<file path="config.mk">
export PLATFORM = asap7
export DESIGN_NAME = store_align_queue_flat
export DESIGN_NICKNAME = d
export VERILOG_FILES = /design/src/rtl/store_align_queue_pkg.sv /design/src/rtl/store_align_queue_if.sv /design/src/rtl/store_align_queue_align.sv /design/src/rtl/store_align_queue.sv /design/src/flat_wrapper.sv
export SDC_FILE = /design/constraint.sdc
export NUM_CORES = 1
export LEC_CHECK = 0
export BUFFER_PORTS_ARGS = -buffer_cell BUFx2_ASAP7_75t_R
export CAP_MARGIN = 25
export CORE_MARGIN = 1
export CORE_UTILIZATION = 30
export CORNER = BC
export CTS_BUF_LIST = BUFx16f_ASAP7_75t_R
export CTS_CLUSTER_SIZE = 20
export DETAILED_ROUTE_END_ITERATION = 10
export PLACE_DENSITY = 0.44
export REMOVE_ABC_BUFFERS = 1
export SLEW_MARGIN = 40
export SYNTH_ARGS = -nofsm -noshare
export SYNTH_HDL_FRONTEND = slang
export SYNTH_SLANG_ARGS = --single-unit
</file>
<file path="constraint.sdc">
# times in ps, capacitances in fF
create_clock -name clk -period 800 [get_ports clk]
set_input_delay 80 -clock clk [delete_from_list [all_inputs] [get_ports clk]]
set_output_delay 80 -clock clk [all_outputs]
set_load 5 [all_outputs]
</file>
<file path="src/rtl/store_align_queue_pkg.sv">
// Shared constants and types for the store alignment queue: opcodes, byte-enable
// patterns (big-endian, bit 3 = bits 31:24) and the queue entry layout.
package store_align_queue_pkg;

   localparam int DEPTH = 4;
   localparam int PTR_W = 2;
   localparam int CNT_W = PTR_W + 1;

   localparam logic [5:0] OP_SB = 6'h28;
   localparam logic [5:0] OP_SH = 6'h29;
   localparam logic [5:0] OP_SW = 6'h2b;

   localparam logic [3:0] WE_B0   = 4'b1000;
   localparam logic [3:0] WE_B1   = 4'b0100;
   localparam logic [3:0] WE_B2   = 4'b0010;
   localparam logic [3:0] WE_B3   = 4'b0001;
   localparam logic [3:0] WE_HI   = 4'b1100;
   localparam logic [3:0] WE_LO   = 4'b0011;
   localparam logic [3:0] WE_W    = 4'b1111;
   localparam logic [3:0] WE_NONE = 4'b0000;

   typedef struct packed {
      logic [29:0] addr;
      logic [31:0] data;
      logic [3:0]  we;
   } sq_entry_t;

endpackage

</file>
<file path="src/rtl/store_align_queue_if.sv">
// Bundle of the store request, memory drain and load hazard signals of the queue.
interface store_align_queue_if;

   logic        st_valid;
   logic        st_ready;
   logic [5:0]  st_opcode;
   logic [31:0] st_addr;
   logic [31:0] st_data;
   logic        mem_valid;
   logic        mem_ready;
   logic [29:0] mem_addr;
   logic [31:0] mem_data;
   logic [3:0]  mem_we;
   logic [31:0] ld_addr;
   logic        ld_valid;
   logic        ld_hazard;
   logic        misaligned;
   logic        empty;

   modport master (
      output st_valid, st_opcode, st_addr, st_data, mem_ready, ld_addr, ld_valid,
      input  st_ready, mem_valid, mem_addr, mem_data, mem_we, ld_hazard, misaligned, empty
   );

   modport slave (
      input  st_valid, st_opcode, st_addr, st_data, mem_ready, ld_addr, ld_valid,
      output st_ready, mem_valid, mem_addr, mem_data, mem_we, ld_hazard, misaligned, empty
   );

endinterface

</file>
<file path="src/rtl/store_align_queue_align.sv">
// Combinational store formatter: replicates write data across the word and builds
// the big-endian byte enables, flagging SH/SW requests that are not naturally aligned.
module store_align
   import store_align_queue_pkg::*;
(
   input  logic [5:0]  opcode,
   input  logic [1:0]  off,
   input  logic [31:0] data,
   output logic [31:0] al_data,
   output logic [3:0]  al_we,
   output logic        is_store,
   output logic        misalign
);

   // Decode opcode and byte offset into aligned data and byte enables.
   always_comb begin
      al_data  = 32'h0000_0000;
      al_we    = WE_NONE;
      is_store = 1'b0;
      misalign = 1'b0;
      case (opcode)
         OP_SB: begin
            is_store = 1'b1;
            al_data  = {4{data[7:0]}};
            case (off)
               2'd0:    al_we = WE_B0;
               2'd1:    al_we = WE_B1;
               2'd2:    al_we = WE_B2;
               2'd3:    al_we = WE_B3;
               default: al_we = WE_NONE;
            endcase
         end
         OP_SH: begin
            is_store = 1'b1;
            al_data  = {2{data[15:0]}};
            if (off[0]) begin
               misalign = 1'b1;
            end else begin
               al_we = off[1] ? WE_LO : WE_HI;
            end
         end
         OP_SW: begin
            is_store = 1'b1;
            al_data  = data;
            if (off != 2'b00) begin
               misalign = 1'b1;
            end else begin
               al_we = WE_W;
            end
         end
         default: begin
            is_store = 1'b0;
         end
      endcase
   end

endmodule

</file>
<file path="src/rtl/store_align_queue.sv">
// In-order store queue: formats SB/SH/SW requests, drains them to data memory over
// a valid/ready handshake and flags loads whose word matches a pending store.
module store_align_queue
   import store_align_queue_pkg::*;
(
   input logic               clk,
   input logic               rst,
   store_align_queue_if.slave bus
);

   sq_entry_t        entries [DEPTH];
   logic [PTR_W-1:0] head;
   logic [PTR_W-1:0] tail;
   logic [CNT_W-1:0] count;
   logic             misaligned_r;

   logic [31:0]      al_data;
   logic [3:0]       al_we;
   logic             is_store;
   logic             misalign;
   logic             accept;
   logic             do_enq;
   logic             do_deq;
   logic             empty;
   logic             hit;
   logic [PTR_W-1:0] slot;
   logic             unused_bits;

   store_align u_align (
      .opcode   (bus.st_opcode),
      .off      (bus.st_addr[1:0]),
      .data     (bus.st_data),
      .al_data  (al_data),
      .al_we    (al_we),
      .is_store (is_store),
      .misalign (misalign)
   );

   assign unused_bits = ^bus.ld_addr[1:0];

   // Handshake qualification; a full queue refuses even if it drains this cycle.
   always_comb begin
      empty  = (count == CNT_W'(0));
      accept = bus.st_valid && (count != CNT_W'(DEPTH));
      do_enq = accept && is_store && !misalign;
      do_deq = !empty && bus.mem_ready;
   end

   // Queue storage, pointers, occupancy and the misaligned-drop pulse.
   always_ff @(posedge clk) begin
      if (rst) begin
         head         <= '0;
         tail         <= '0;
         count        <= '0;
         misaligned_r <= 1'b0;
         for (int i = 0; i < DEPTH; i++) begin
            entries[i] <= '0;
         end
      end else begin
         if (do_enq) begin
            entries[tail] <= '{addr: bus.st_addr[31:2], data: al_data, we: al_we};
            tail          <= tail + PTR_W'(1);
         end
         if (do_deq) begin
            head <= head + PTR_W'(1);
         end
         if (do_enq && !do_deq) begin
            count <= count + CNT_W'(1);
         end else if (!do_enq && do_deq) begin
            count <= count - CNT_W'(1);
         end else begin
            count <= count;
         end
         misaligned_r <= accept && is_store && misalign;
      end
   end

   // Only slots between head and head+count hold live stores; stale slots are ignored.
   always_comb begin
      hit  = 1'b0;
      slot = head;
      for (int i = 0; i < DEPTH; i++) begin
         slot = head + PTR_W'(i);
         if ((CNT_W'(i) < count) && (entries[slot].addr == bus.ld_addr[31:2])) begin
            hit = 1'b1;
         end else begin
            hit = hit;
         end
      end
   end

   // Output drive: memory side straight from the head entry register.
   always_comb begin
      bus.st_ready   = (count != CNT_W'(DEPTH));
      bus.mem_valid  = !empty;
      bus.mem_addr   = entries[head].addr;
      bus.mem_data   = entries[head].data;
      bus.mem_we     = entries[head].we;
      bus.ld_hazard  = bus.ld_valid && !empty && hit;
      bus.misaligned = misaligned_r;
      bus.empty      = empty;
   end

endmodule
</file>
<file path="src/flat_wrapper.sv">
// flat-port wrapper written by rule: the top's interface ports become plain ports
module store_align_queue_flat import store_align_queue_pkg::*;
  (clk, rst, bus_st_valid, bus_st_opcode, bus_st_addr, bus_st_data, bus_mem_ready, bus_ld_addr, bus_ld_valid, bus_st_ready, bus_mem_valid, bus_mem_addr, bus_mem_data, bus_mem_we, bus_ld_hazard, bus_misaligned, bus_empty);
  store_align_queue_if bus_i ();
  input logic clk;
  input logic rst;
  input wire logic [$bits(bus_i.st_valid)-1:0] bus_st_valid;
  input wire logic [$bits(bus_i.st_opcode)-1:0] bus_st_opcode;
  input wire logic [$bits(bus_i.st_addr)-1:0] bus_st_addr;
  input wire logic [$bits(bus_i.st_data)-1:0] bus_st_data;
  input wire logic [$bits(bus_i.mem_ready)-1:0] bus_mem_ready;
  input wire logic [$bits(bus_i.ld_addr)-1:0] bus_ld_addr;
  input wire logic [$bits(bus_i.ld_valid)-1:0] bus_ld_valid;
  output wire logic [$bits(bus_i.st_ready)-1:0] bus_st_ready;
  output wire logic [$bits(bus_i.mem_valid)-1:0] bus_mem_valid;
  output wire logic [$bits(bus_i.mem_addr)-1:0] bus_mem_addr;
  output wire logic [$bits(bus_i.mem_data)-1:0] bus_mem_data;
  output wire logic [$bits(bus_i.mem_we)-1:0] bus_mem_we;
  output wire logic [$bits(bus_i.ld_hazard)-1:0] bus_ld_hazard;
  output wire logic [$bits(bus_i.misaligned)-1:0] bus_misaligned;
  output wire logic [$bits(bus_i.empty)-1:0] bus_empty;
  assign bus_i.st_valid = bus_st_valid;
  assign bus_i.st_opcode = bus_st_opcode;
  assign bus_i.st_addr = bus_st_addr;
  assign bus_i.st_data = bus_st_data;
  assign bus_i.mem_ready = bus_mem_ready;
  assign bus_i.ld_addr = bus_ld_addr;
  assign bus_i.ld_valid = bus_ld_valid;
  assign bus_st_ready = bus_i.st_ready;
  assign bus_mem_valid = bus_i.mem_valid;
  assign bus_mem_addr = bus_i.mem_addr;
  assign bus_mem_data = bus_i.mem_data;
  assign bus_mem_we = bus_i.mem_we;
  assign bus_ld_hazard = bus_i.ld_hazard;
  assign bus_misaligned = bus_i.misaligned;
  assign bus_empty = bus_i.empty;
  store_align_queue u_core (.clk(clk), .rst(rst), .bus(bus_i));
endmodule
</file>
==> results.py, run 1 <==
metrics = {
    "run_status": {
        "status": "finished clean",
    },
    "finish": {
        "fin_nets": 2412,
        "antennaDiodeCount": 0,
        "drive_gt1_frac": 0.3461,
        "final-instance-count-excl-fill": 2593,
        "areaGrowthSynthToFinish_pct": 7.012,
        "utilization": 0.3252,
    },
    "grt": {
        "grt-ovfl-total": 0,
        "grt_first_pass_wirelength_um": 12520,
        "grt_start_max_net_pins": 133,
        "grt_pass1_vias": 19070,
        "track_usage": 0.09989,
    },
    "logic_synthesis": {
        "yosys.area.top_type": "DFFHQNx1",
        "synthDistinctLibCells": 37,
        "synthTopCellsByArea": "DFFHQNx1 (30%), AO21x1 (10%), OA21x2 (6.9%)",
        "ys.flop_type": "DFFHQNx1",
        "synth_seq_cells": 274,
        "netlist_instances": 2282,
        "synth_top_area_frac": 0.2954,
        "postSynthAreaPerCell_um2": 0.1185,
        "async_reset_ff_frac": 0,
        "syn_area_um2": 270.5,
        "ys_seq_area_frac": 0.2954,
        "ys.warnings.count": 1,
    },
    "power": {
        "power_uw": 1572,
        "power-per-cell-area_mw_per_mm2": 5430,
        "ir_drop_mv": 1.879,
        "leakage_uw": 0.2081,
    },
    "clocking": {
        "cts_tree": "done",
        "htreeDepth": 1,
        "clock_sinks": 274,
        "cts.clk_slew.worst_paths_ps": 14,
        "clockBufferDepth": 3,
        "cts-resized-gates": 0,
        "insertion_delay_ps": 59,
        "cts_hold_buf": 0,
        "numCtsBuffers": 18,
        "post-cts-setup-buffers": 0,
        "cts_root_buffer": "BUFx16f",
    },
    "critical_path": {
        "slowest_stage": "DFFHQNx3",
        "critical_path.top_delay_family": "buffers and inverters",
        "crit_type": "flop to output pin",
        "cp_max_fo": 64,
        "worstPathCellList": "INVx2 -> BUFx6f -> AO21x1 -> AO32x1 -> OR5x1 -> OR4x1 -> OR4x1 -> OAI22x1 -> OA31x2 -> BUFx2",
        "r2r_setup_slack_ps": 434,
        "cp.arrival_ps": 481,
        "worstReg2RegStart": "u_core.count[2]",
        "crit_path_start_kind": "flop",
        "worstSetupEndpointType": "output pin",
        "critical_path_buf_inv_count": 3,
        "crit_top_cell": "OR4x1",
        "ff2ff_path_depth": 7,
        "crit-reg2reg-capture": "u_core.entries[0][58]",
        "slowest_delay_ps": 84,
        "critical_path_required_ps": 720,
    },
    "timing": {
        "worst_slew_pin_slew_ps": 182.8,
        "finalCritPeriodShare": 0.7009,
        "hold_viol_final": 0,
        "slew_violations": 0,
        "grt_setup_unrepaired": "false",
        "fmax_mhz": 1783,
        "setup-tns-final_ps": 0,
        "layout_min_cycle_time_ps": 560.8,
        "finalSetupViolations": 0,
        "max-slew-margin-rel": 0.4288,
        "fin_skew_ps": 5.824,
    },
    "placed_design": {
        "place_congestion": 0.5883,
        "portBuffers": 175,
        "dp_hpwl_um": 6167,
        "place_inst": 2549,
    },
    "routing": {
        "via_per_inst": 8.352,
        "drc": 0,
        "wl_per_cell_um": 3.425,
        "drt_iter0_markers": 437,
        "dr.pass1.iters": 4,
        "ant_nets": 0,
        "wirelength_um": 8881,
        "vias": 21660,
    },
    "floorplan": {
        "placementRows": 110,
        "die_h_um": 32.03,
        "die_w_um": 32.03,
        "initial_core_util": 0.3039,
        "core_area_um2": 890.1,
        "io_pins": 178,
        "die_area_mm2": 0.001026,
    },
    "flow_run": {
        "cap_violations": 0,
    },
    "worst_hold_path": {
        "min-delay-start": "u_core.entries[2][30]",
        "min_path_cells": 1,
        "holdPathEnd": "u_core.entries[2][30]",
        "hold_class": "flop to flop",
    },
}
[per-stage QoR]
step / area (um2) / hold WS (ps) / setup WS, ps
2_1_floorplan: 255.2 / 34.31 / -282.6
3_3_place_gp: 278.2 / 35.14 / 229.9
3_5_place_dp: 278.6 / 35.08 / 274.1
4_1_cts: 286.0 / 27.65 / 224.1
5_1_grt: 289.5 / 32.36 / 223.7
6_report: 289.5 / 35.38 / 239.3
[worst max-delay path by stage]
stage	start	depth (start not counted)	to	slack, ps
floorplan	flop	8	bus_ld_hazard	-283
global placement	rst	7	u_core.entries[1][6]	230
detailed placement	rst	7	u_core.entries[1][7]	274
CTS	flop	9	bus_ld_hazard	224
global route	u_core.head[0]	10	bus_ld_hazard	224
finish	u_core.head[0]	10	bus_ld_hazard	239
[flip-flops by register name (all words and copies together), names as in the netlist, named ones only]
register,cells
u_core.tail,2
u_core.bus.misaligned,1
u_core.entries,264
u_core.head,2
u_core.count,3
[per-layer routing]
metal | vias to the layer above | track usage | routed length [um]
M2 | 12430 | 0.2391 | 3709
M3 | 1102 | 0.2067 | 4327
M5 | 0 | 0.01577 | 218
M7 | - | 0 | 0
M4 | 107 | 0.02111 | 626
M1 | 8020 | - | -
M6 | 0 | 0 | 0
[Yosys cell counts, drive strengths merged, types with 5 or more instances]
cell,count
AO21,315
DFFHQN,274
INV,219
BUF,203
NAND2,184
OA21,182
AND2,161
OA211,96
NOR2,88
AO32,83
OAI21,83
XNOR2,64
OAI22,54
AO22,49
OR3,44
AND3,28
AOI21,25
OR2,25
XOR2,13
OR4,11
OR5,11
AND5,10
AO221,10
AND4,9
AOI211,9
NOR3,9
OA22,7
AOI22,5
[report_power, final]
group          internal [uW]  switching [uW]
clock network            224             210
registers                526            18.4
logic                    282             312
total                   1030             540
[final cells by class]
| cell class | instances | area [um2] |
|---|---|---|
| Fill cell | 4390 | 600.6 |
| Multi-Input combinational cell | 1586 | 166.0 |
| Sequential cell | 274 | 80.00 |
| Timing Repair Buffer | 206 | 18.44 |
| Inverter | 219 | 9.637 |
| Tap cell | 276 | 8.048 |
| Clock buffer | 19 | 6.094 |
| Clock inverter | 13 | 1.268 |
[layout by cell type (no fill, tap or decap), types with 2 or more instances in the layout]
| master | Yosys | final |
|---|---|---|
| OAI21x1 | 83 | 83 |
| AOI211x1 | 9 | 9 |
| DFFHQNx3 | 0 | 3 |
| NOR2x1 | 88 | 88 |
| OA21x2 | 182 | 182 |
| BUFx3 | 16 | 10 |
| AND4x1 | 9 | 9 |
| NAND2x1 | 184 | 181 |
| NAND2x2 | 0 | 3 |
| OA211x2 | 96 | 96 |
| AOI21x1 | 25 | 25 |
| AND2x2 | 161 | 161 |
| AO222x2 | 3 | 3 |
| INVx1 | 218 | 222 |
| AO211x2 | 2 | 2 |
| OR2x2 | 25 | 25 |
| AND5x1 | 9 | 9 |
| AND3x1 | 28 | 27 |
| XNOR2x2 | 63 | 63 |
| OR5x1 | 11 | 11 |
| DFFHQNx1 | 274 | 270 |
| XOR2x2 | 13 | 13 |
| AOI22x1 | 5 | 5 |
| BUFx6f | 4 | 11 |
| OR3x1 | 44 | 44 |
| OAI22x1 | 54 | 54 |
| INVx2 | 1 | 8 |
| AO22x1 | 49 | 49 |
| OA22x2 | 7 | 7 |
| OA222x2 | 3 | 3 |
| BUFx16f | 0 | 29 |
| AO21x1 | 315 | 315 |
| OR4x1 | 11 | 11 |
| BUFx2 | 183 | 175 |
| AO32x1 | 83 | 83 |
| AO221x1 | 10 | 10 |
| NOR3x1 | 9 | 9 |
| OA31x2 | 3 | 3 |
[logic make-up (layout without fill, tap and decap cells)]
kind of cell,after synthesis,count (layout),share of synthesized area
xor gates and xnor gates,77,77,0.04570
buffers and inverters,422,457,0.09211
DFF,274,274,0.2954
AOI/OAI and AO/OA,929,929,0.3729
and+or+nand+nor,580,580,0.1940
Note: power is estimated with default switching activity, not from simulation.
==> run 2, diff against run 1 <==
--- a/config.mk
+++ b/config.mk
@@ -13,7 +13,7 @@
 export CTS_BUF_LIST = BUFx16f_ASAP7_75t_R
 export CTS_CLUSTER_SIZE = 20
 export DETAILED_ROUTE_END_ITERATION = 10
-export PLACE_DENSITY = 0.44
+export PLACE_DENSITY = 0.45
 export REMOVE_ABC_BUFFERS = 1
 export SLEW_MARGIN = 40
 export SYNTH_ARGS = -nofsm -noshare
==> constraint.sdc (replaced) <==
# times in ps, capacitances in fF
create_clock -name clk -period 500 [get_ports clk]
set_input_delay 50 -clock clk [delete_from_list [all_inputs] [get_ports clk]]
set_output_delay 50 -clock clk [all_outputs]
set_load 5 [all_outputs]
==> run 2 against run 1 <==
  * Clock power increased by 56%
  * Flip-flop and latch count stayed put
  * Non-clock buffer count up 20
  * Routed wire length down 0.88%
  * Largest power group unchanged
==> results.py, run 2 (same netlist as run 1, synthesis figures left out) <==
metrics = {
    "timing": {
        "slew_violations": 0,
        "layout_min_cycle_time_ps": 483.9,
        "finalSetupViolations": 0,
        "max-slew-margin-rel": 0.3937,
        "fin_skew_ps": 5.487,
        "fmax_mhz": 2067,
        "hold_viol_final": 0,
        "finalCritPeriodShare": 0.9678,
        "worst_slew_pin_slew_ps": 194.0,
        "timing.hold.ws_ps": 3.529,
        "grt_setup_unrepaired": "false",
    },
    "critical_path": {
        "ff2ff_path_depth": 7,
        "critical_path_required_ps": 450,
        "r2r_setup_slack_ps": 172,
        "crit-reg2reg-capture": "u_core.entries[1][16]",
        "cp.arrival_ps": 434,
        "worstReg2RegStart": "u_core.count[2]",
        "crit_path_start_kind": "flop",
        "cp_max_fo": 33,
        "worstSetupEndpointType": "output pin",
        "crit_type": "flop to output pin",
    },
    "finish": {
        "areaGrowthSynthToFinish_pct": 6.964,
        "multi_input_area_um2": 165.9,
        "final-instance-count-excl-fill": 2608,
        "fillerInstances": 4298,
        "layout_commonest_cell": "AO21x1",
        "regMostFlops": "u_core.entries",
        "antennaDiodeCount": 0,
        "utilization": 0.3251,
        "final_cell_mix": "AO21x1 (315), DFFHQNx1 (270), INVx1 (217)",
        "regArea_um2": 80.00,
        "fin_nets": 2432,
        "largest_register_ffs": 264,
        "reg_top3": "u_core.entries (264), u_core.count (3)",
        "drive_gt1_frac": 0.3525,
    },
    "clocking": {
        "clock_sinks": 274,
        "cts_tree": "done",
        "clockBufferDepth": 3,
        "cts_hold_buf": 7,
        "insertion_delay_ps": 62,
        "cts_root_buffer": "BUFx16f",
        "post-cts-setup-buffers": 0,
        "cts.clk_slew.worst_paths_ps": 16,
        "cts-resized-gates": 0,
        "numCtsBuffers": 18,
        "htreeDepth": 1,
    },
    "grt": {
        "track_usage": 0.09914,
        "gr-usage-m2": 0.2410,
        "grt-ovfl-total": 0,
        "grt_util_m3": 0.2001,
        "gr-max-usage-layer": "M2",
        "grt_start_max_net_pins": 135,
        "grt_pass1_vias": 19030,
        "grtUsagem4": 0.02301,
        "grt_first_pass_wirelength_um": 12470,
    },
    "placed_design": {
        "place_inst": 2571,
        "place_congestion": 0.6054,
        "portBuffers": 175,
        "dp_hpwl_um": 6225,
    },
    "routing": {
        "vias": 21850,
        "route.layer.m2.wl_um": 3712,
        "ant_nets": 0,
        "route.m4.wl_um": 689,
        "drt_iter0_markers": 518,
        "drc": 0,
        "wirelength_um": 8803,
        "wl_m3_um": 4184,
        "wl_per_cell_um": 3.375,
        "via_per_inst": 8.378,
        "dr.pass1.iters": 4,
    },
    "floorplan": {
        "die_w_um": 32.03,
        "die_h_um": 32.03,
        "die_area_mm2": 0.001026,
        "io_pins": 178,
        "placementRows": 110,
        "core_area_um2": 890.1,
        "initial_core_util": 0.3039,
    },
    "worst_hold_path": {
        "min_path_cells": 2,
        "hold_class": "input port to flop",
        "holdPathEnd": "u_core.entries[3][42]",
        "min-delay-start": "bus_st_addr[8]",
    },
    "power": {
        "sw_frac_of_total": 0.3450,
        "p_sw_uw": 861.1,
        "power_frac_comb": 0.384,
        "ir_drop_mv": 3.588,
        "power-per-cell-area_mw_per_mm2": 8625,
        "power_uw": 2496,
        "pwr-share-clk": 0.271,
        "leakage_uw": 0.2064,
        "internal_power_uw": 1634,
        "p_seq_frac": 0.345,
    },
    "run_status": {
        "status": "finished clean",
    },
    "flow_run": {
        "cap_violations": 0,
    },
}
run 2: cell types whose count changed in the layout (fill, tap and decap cells not counted), moves of 2 or more:
cell | previous run | this run
BUFx3 | 10 | 26
BUFx16f | 29 | 21
BUFx2 | 175 | 182
INVx1 | 222 | 217
BUFx6f | 11 | 15
INVx3 | 0 | 2
run 2: final cells by class:
cell class,count,share of cell area
well taps,276,0.02781
repair buffers,226,0.06460
clock inverters,9,0.004535
clock buffers,18,0.01995
flip-flops and latches,274,0.2765
inverters,219,0.03331
multi-input cells,1586,0.5733
run 2: worst max path at each step:
stage	startpoint	end	cells after the start
finish	u_core.head[0]	bus_ld_hazard	10
global route	u_core.head[0]	bus_ld_hazard	10
CTS	u_core.head[0]	bus_ld_hazard	10
detailed placement	u_core.head[0]	bus_ld_hazard	10
global placement	u_core.head[0]	bus_ld_hazard	10
floorplan	flop	bus_ld_hazard	8
run 2: power by group through the flow:
stage | logic, uW | registers [uW] | clock network [uW]
2_1_floorplan | 859 | 958 | 0
3_3_place_gp | 947 | 888 | 0
3_5_place_dp | 947 | 888 | 0
4_1_cts | 951 | 862 | 686
5_1_grt | 992 | 860 | 710
6_report | 959 | 861 | 677
run 2: layer usage:
layer | vias up | share of wire
M1 | 8056 | -
M2 | 12480 | 0.42
M3 | 1193 | 0.48
M4 | 117 | 0.078
M5 | 2 | 0.025
M6 | 0 | 0.00011
M7 | - | 0
run 2: stage by stage:
step                cell area (um2)  setup WS [ps]  TNS [ps]
finish                        289.4          16.09         0
global route                  289.4          8.423         0
CTS                           288.4          37.39         0
detailed placement            280.8          106.6         0
global placement              280.8          105.3         0
floorplan                     255.2         -552.6    -37806
run 2: worst max-delay path: stages, from the launching register on:
cell	delay, ps
DFFHQNx3	71
INVx2	36
BUFx6f	27
AO21x1	31
AO32x1	26
OR5x1	34
OR4x1	25
OR4x1	27
OAI22x1	10
OA31x2	26
BUFx2	20
==> run 3, diff against run 2 <==
--- a/config.mk
+++ b/config.mk
@@ -8,12 +8,12 @@
 export BUFFER_PORTS_ARGS = -buffer_cell BUFx2_ASAP7_75t_R
 export CAP_MARGIN = 25
 export CORE_MARGIN = 1
-export CORE_UTILIZATION = 30
+export CORE_UTILIZATION = 45
 export CORNER = BC
 export CTS_BUF_LIST = BUFx16f_ASAP7_75t_R
 export CTS_CLUSTER_SIZE = 20
 export DETAILED_ROUTE_END_ITERATION = 10
-export PLACE_DENSITY = 0.45
+export PLACE_DENSITY = 0.63
 export REMOVE_ABC_BUFFERS = 1
 export SLEW_MARGIN = 40
 export SYNTH_ARGS = -nofsm -noshare
==> constraint.sdc (replaced) <==
# times in ps, capacitances in fF
create_clock -name clk -period 411 [get_ports clk]
set_input_delay 41.1 -clock clk [delete_from_list [all_inputs] [get_ports clk]]
set_output_delay 41.1 -clock clk [all_outputs]
set_load 5 [all_outputs]
==> run 3 against run 2 <==
  * The flow now finishes with violations (negative setup slack)
  * Critical path depth shrank 1
  * Routed wire length shrank 8.6%
  * Power rose by 27%
  * Clock power grew 25%
  * Sequential share of layout area decreased by 0.59 points
  * Largest power group unchanged
==> results.py, run 3 (same netlist as run 1, synthesis figures left out) <==
metrics = {
    "finish": {
        "drive_gt1_frac": 0.3748,
        "final-instance-count-excl-fill": 2589,
        "postLayoutCellArea_um2": 295.7,
        "areaGrowthSynthToFinish_pct": 9.314,
        "fin_nets": 2504,
        "layout_commonest_cell": "AO21x1",
        "antennaDiodeCount": 0,
        "fillerInstances": 3194,
        "reg_top3": "u_core.entries (264), u_core.count (3)",
        "largest_register_ffs": 264,
        "regMostFlops": "u_core.entries",
        "utilization": 0.4975,
        "final_cell_mix": "AO21x1 (307), DFFHQNx1 (270), INVx1 (223)",
    },
    "floorplan": {
        "initial_core_util": 0.4551,
        "placementRows": 90,
        "core_area_um2": 594.4,
        "die_w_um": 26.52,
        "die_h_um": 26.52,
        "die_area_um2": 703.2,
        "io_pins": 178,
    },
    "routing": {
        "wl_m3_um": 3959,
        "drt_iter0_markers": 535,
        "ant_nets": 0,
        "drc": 0,
        "wirelength_um": 8043,
        "wl_per_cell_um": 3.107,
        "route.m4.wl_um": 888,
        "via_per_inst": 8.723,
        "dr.pass1.iters": 4,
        "route.layer.m2.wl_um": 2952,
        "vias": 22580,
    },
    "timing": {
        "fmax_mhz": 2314,
        "worst_slew_pin_slew_ps": 175.2,
        "layout_min_cycle_time_ps": 432.1,
        "hold_viol_final": 0,
        "slew_violations": 0,
        "fin_skew_ps": 6.637,
        "finalCritPeriodShare": 1.051,
        "layout_setup_ws_ps": -21.09,
        "max-slew-margin-rel": 0.4523,
        "finalSetupViolations": 1,
        "timing.hold.ws_ps": 6.982,
    },
    "critical_path": {
        "slowest_stage": "OA211x2",
        "cp.arrival_ps": 391,
        "worstSetupEndpointType": "output pin",
        "crit_path_start_kind": "flop",
        "slowest_delay_ps": 59,
        "critical_path_required_ps": 370,
        "critical_path.top_delay_family": "compound AO/OA/AOI/OAI gates",
        "crit_type": "flop to output pin",
        "worstPathCellList": "BUFx12f -> OA211x2 -> NOR2x1 -> OA211x2 -> AND5x1 -> AND4x1 -> AND5x1 -> OA31x2 -> BUFx6f",
        "critical_path_buf_inv_count": 2,
        "cp_max_fo": 97,
    },
    "power": {
        "internal_power_uw": 2092,
        "p_sw_uw": 1068,
        "p_seq_frac": 0.330,
        "ir_drop_mv": 4.753,
        "pwr-share-clk": 0.268,
        "leakage_uw": 0.2192,
        "power-per-cell-area_mw_per_mm2": 10690,
        "power_frac_comb": 0.403,
        "sw_frac_of_total": 0.3380,
    },
    "placed_design": {
        "place_area_um2": 279.3,
        "place_inst": 2487,
        "portBuffers": 175,
        "place_congestion": 0.6640,
        "dp_hpwl_um": 5545,
        "dp_slack_ps": 51.54,
    },
    "clocking": {
        "htreeDepth": 1,
        "clockBufferDepth": 3,
        "cts_root_buffer": "BUFx16f",
        "cts.clk_slew.worst_paths_ps": 13,
        "cts_tree": "done",
        "numCtsBuffers": 18,
        "insertion_delay_ps": 60,
        "clock_sinks": 274,
    },
    "grt": {
        "grt_first_pass_wirelength_um": 11570,
        "track_usage": 0.1317,
        "grt-ovfl-total": 0,
        "grt_pass1_vias": 19650,
        "grt_start_max_net_pins": 86,
    },
    "flow_run": {
        "cap_violations": 0,
    },
    "worst_hold_path": {
        "hold_class": "input port to flop",
    },
    "run_status": {
        "status": "finished, violations left",
        "failed_checks": "negative setup slack",
    },
}
-- run 3: changes by cell type in the layout (fill, tap and decap cells not counted), moves of 8 or more --
cell,delta
AO21x1,-8
BUFx12f,+13
BUFx3,+15
BUFx2,+30
BUFx6f,+8
AO21x2,+8
-- run 3: path summary, 6_finish.rpt --
kind	from	end	slack, ps	cells after the start
worst max-delay path	flop	bus_ld_hazard	-21	9
worst min-delay path	bus_st_data[9]	u_core.entries[2][13]	7	3
worst max register to register	u_core.count[0]	u_core.entries[2][46]	102	8
worst min register to register	u_core.entries[2][30]	u_core.entries[2][30]	36	1
-- run 3: layout make-up --
| cell class | count | area, um2 | share of cell area |
|---|---|---|---|
| clock buffer | 19 | 6.094 | 0.02061 |
| clock inverter | 13 | 1.458 | 0.004930 |
| inverter | 219 | 9.710 | 0.03284 |
| multi-input combinational | 1586 | 166.3 | 0.5624 |
| sequential | 274 | 80.00 | 0.2705 |
| tap | 180 | 5.249 | 0.01775 |
| timing repair buffer | 298 | 26.90 | 0.09097 |
-- run 3: worst register-to-register path, stage delays in order (launching register included) --
cell and delay (ps):
DFFHQNx1 50, AND2x2 26, NAND2x1 14, OA211x2 35, AND3x2 36, NAND2x2 65
BUFx6f 39, OAI21x1 21, OA21x2 16
-- run 3: power groups by stage --
stage / Combinational (uW) / Sequential, uW / Clock, uW
2_1_floorplan: 1420 / 1210 / 0
3_3_place_gp: 1150 / 1070 / 0
3_5_place_dp: 1150 / 1070 / 0
4_1_cts: 1200 / 1040 / 847
5_1_grt: 1300 / 1040 / 877
6_report: 1270 / 1040 / 846
-- run 3: per-layer routing --
| layer | track usage | share of wire | vias to the layer above |
|---|---|---|---|
| M5 | 0.02395 | 0.030 | 2 |
| M7 | 0 | 0 | - |
| M4 | 0.03192 | 0.11 | 177 |
| M6 | 0 | 0.00037 | 0 |
| M2 | 0.3045 | 0.37 | 12570 |
| M3 | 0.2758 | 0.49 | 1631 |
| M1 | - | - | 8205 |
-- run 3: repair_timing --
| action | in CTS | in global routing |
|---|---|---|
| pin swaps | 0 | 20 |
| setup buffers | 8 | 14 |
| gates resized for setup | 25 | 51 |
| endpoints found under the setup margin | 1 | 1 |
| hold buffers | 38 | 0 |
| gates cloned | 2 | 10 |
| hold endpoints to repair | 147 | 0 |
-- run 3: metrics by stage --
stage / TNS [ps] / power, uW
floorplan: -57841 / 2622
global placement: 0 / 2219
detailed placement: 0 / 2222
CTS: 0 / 3085
global route: -20.71 / 3222
finish: -21.09 / 3160
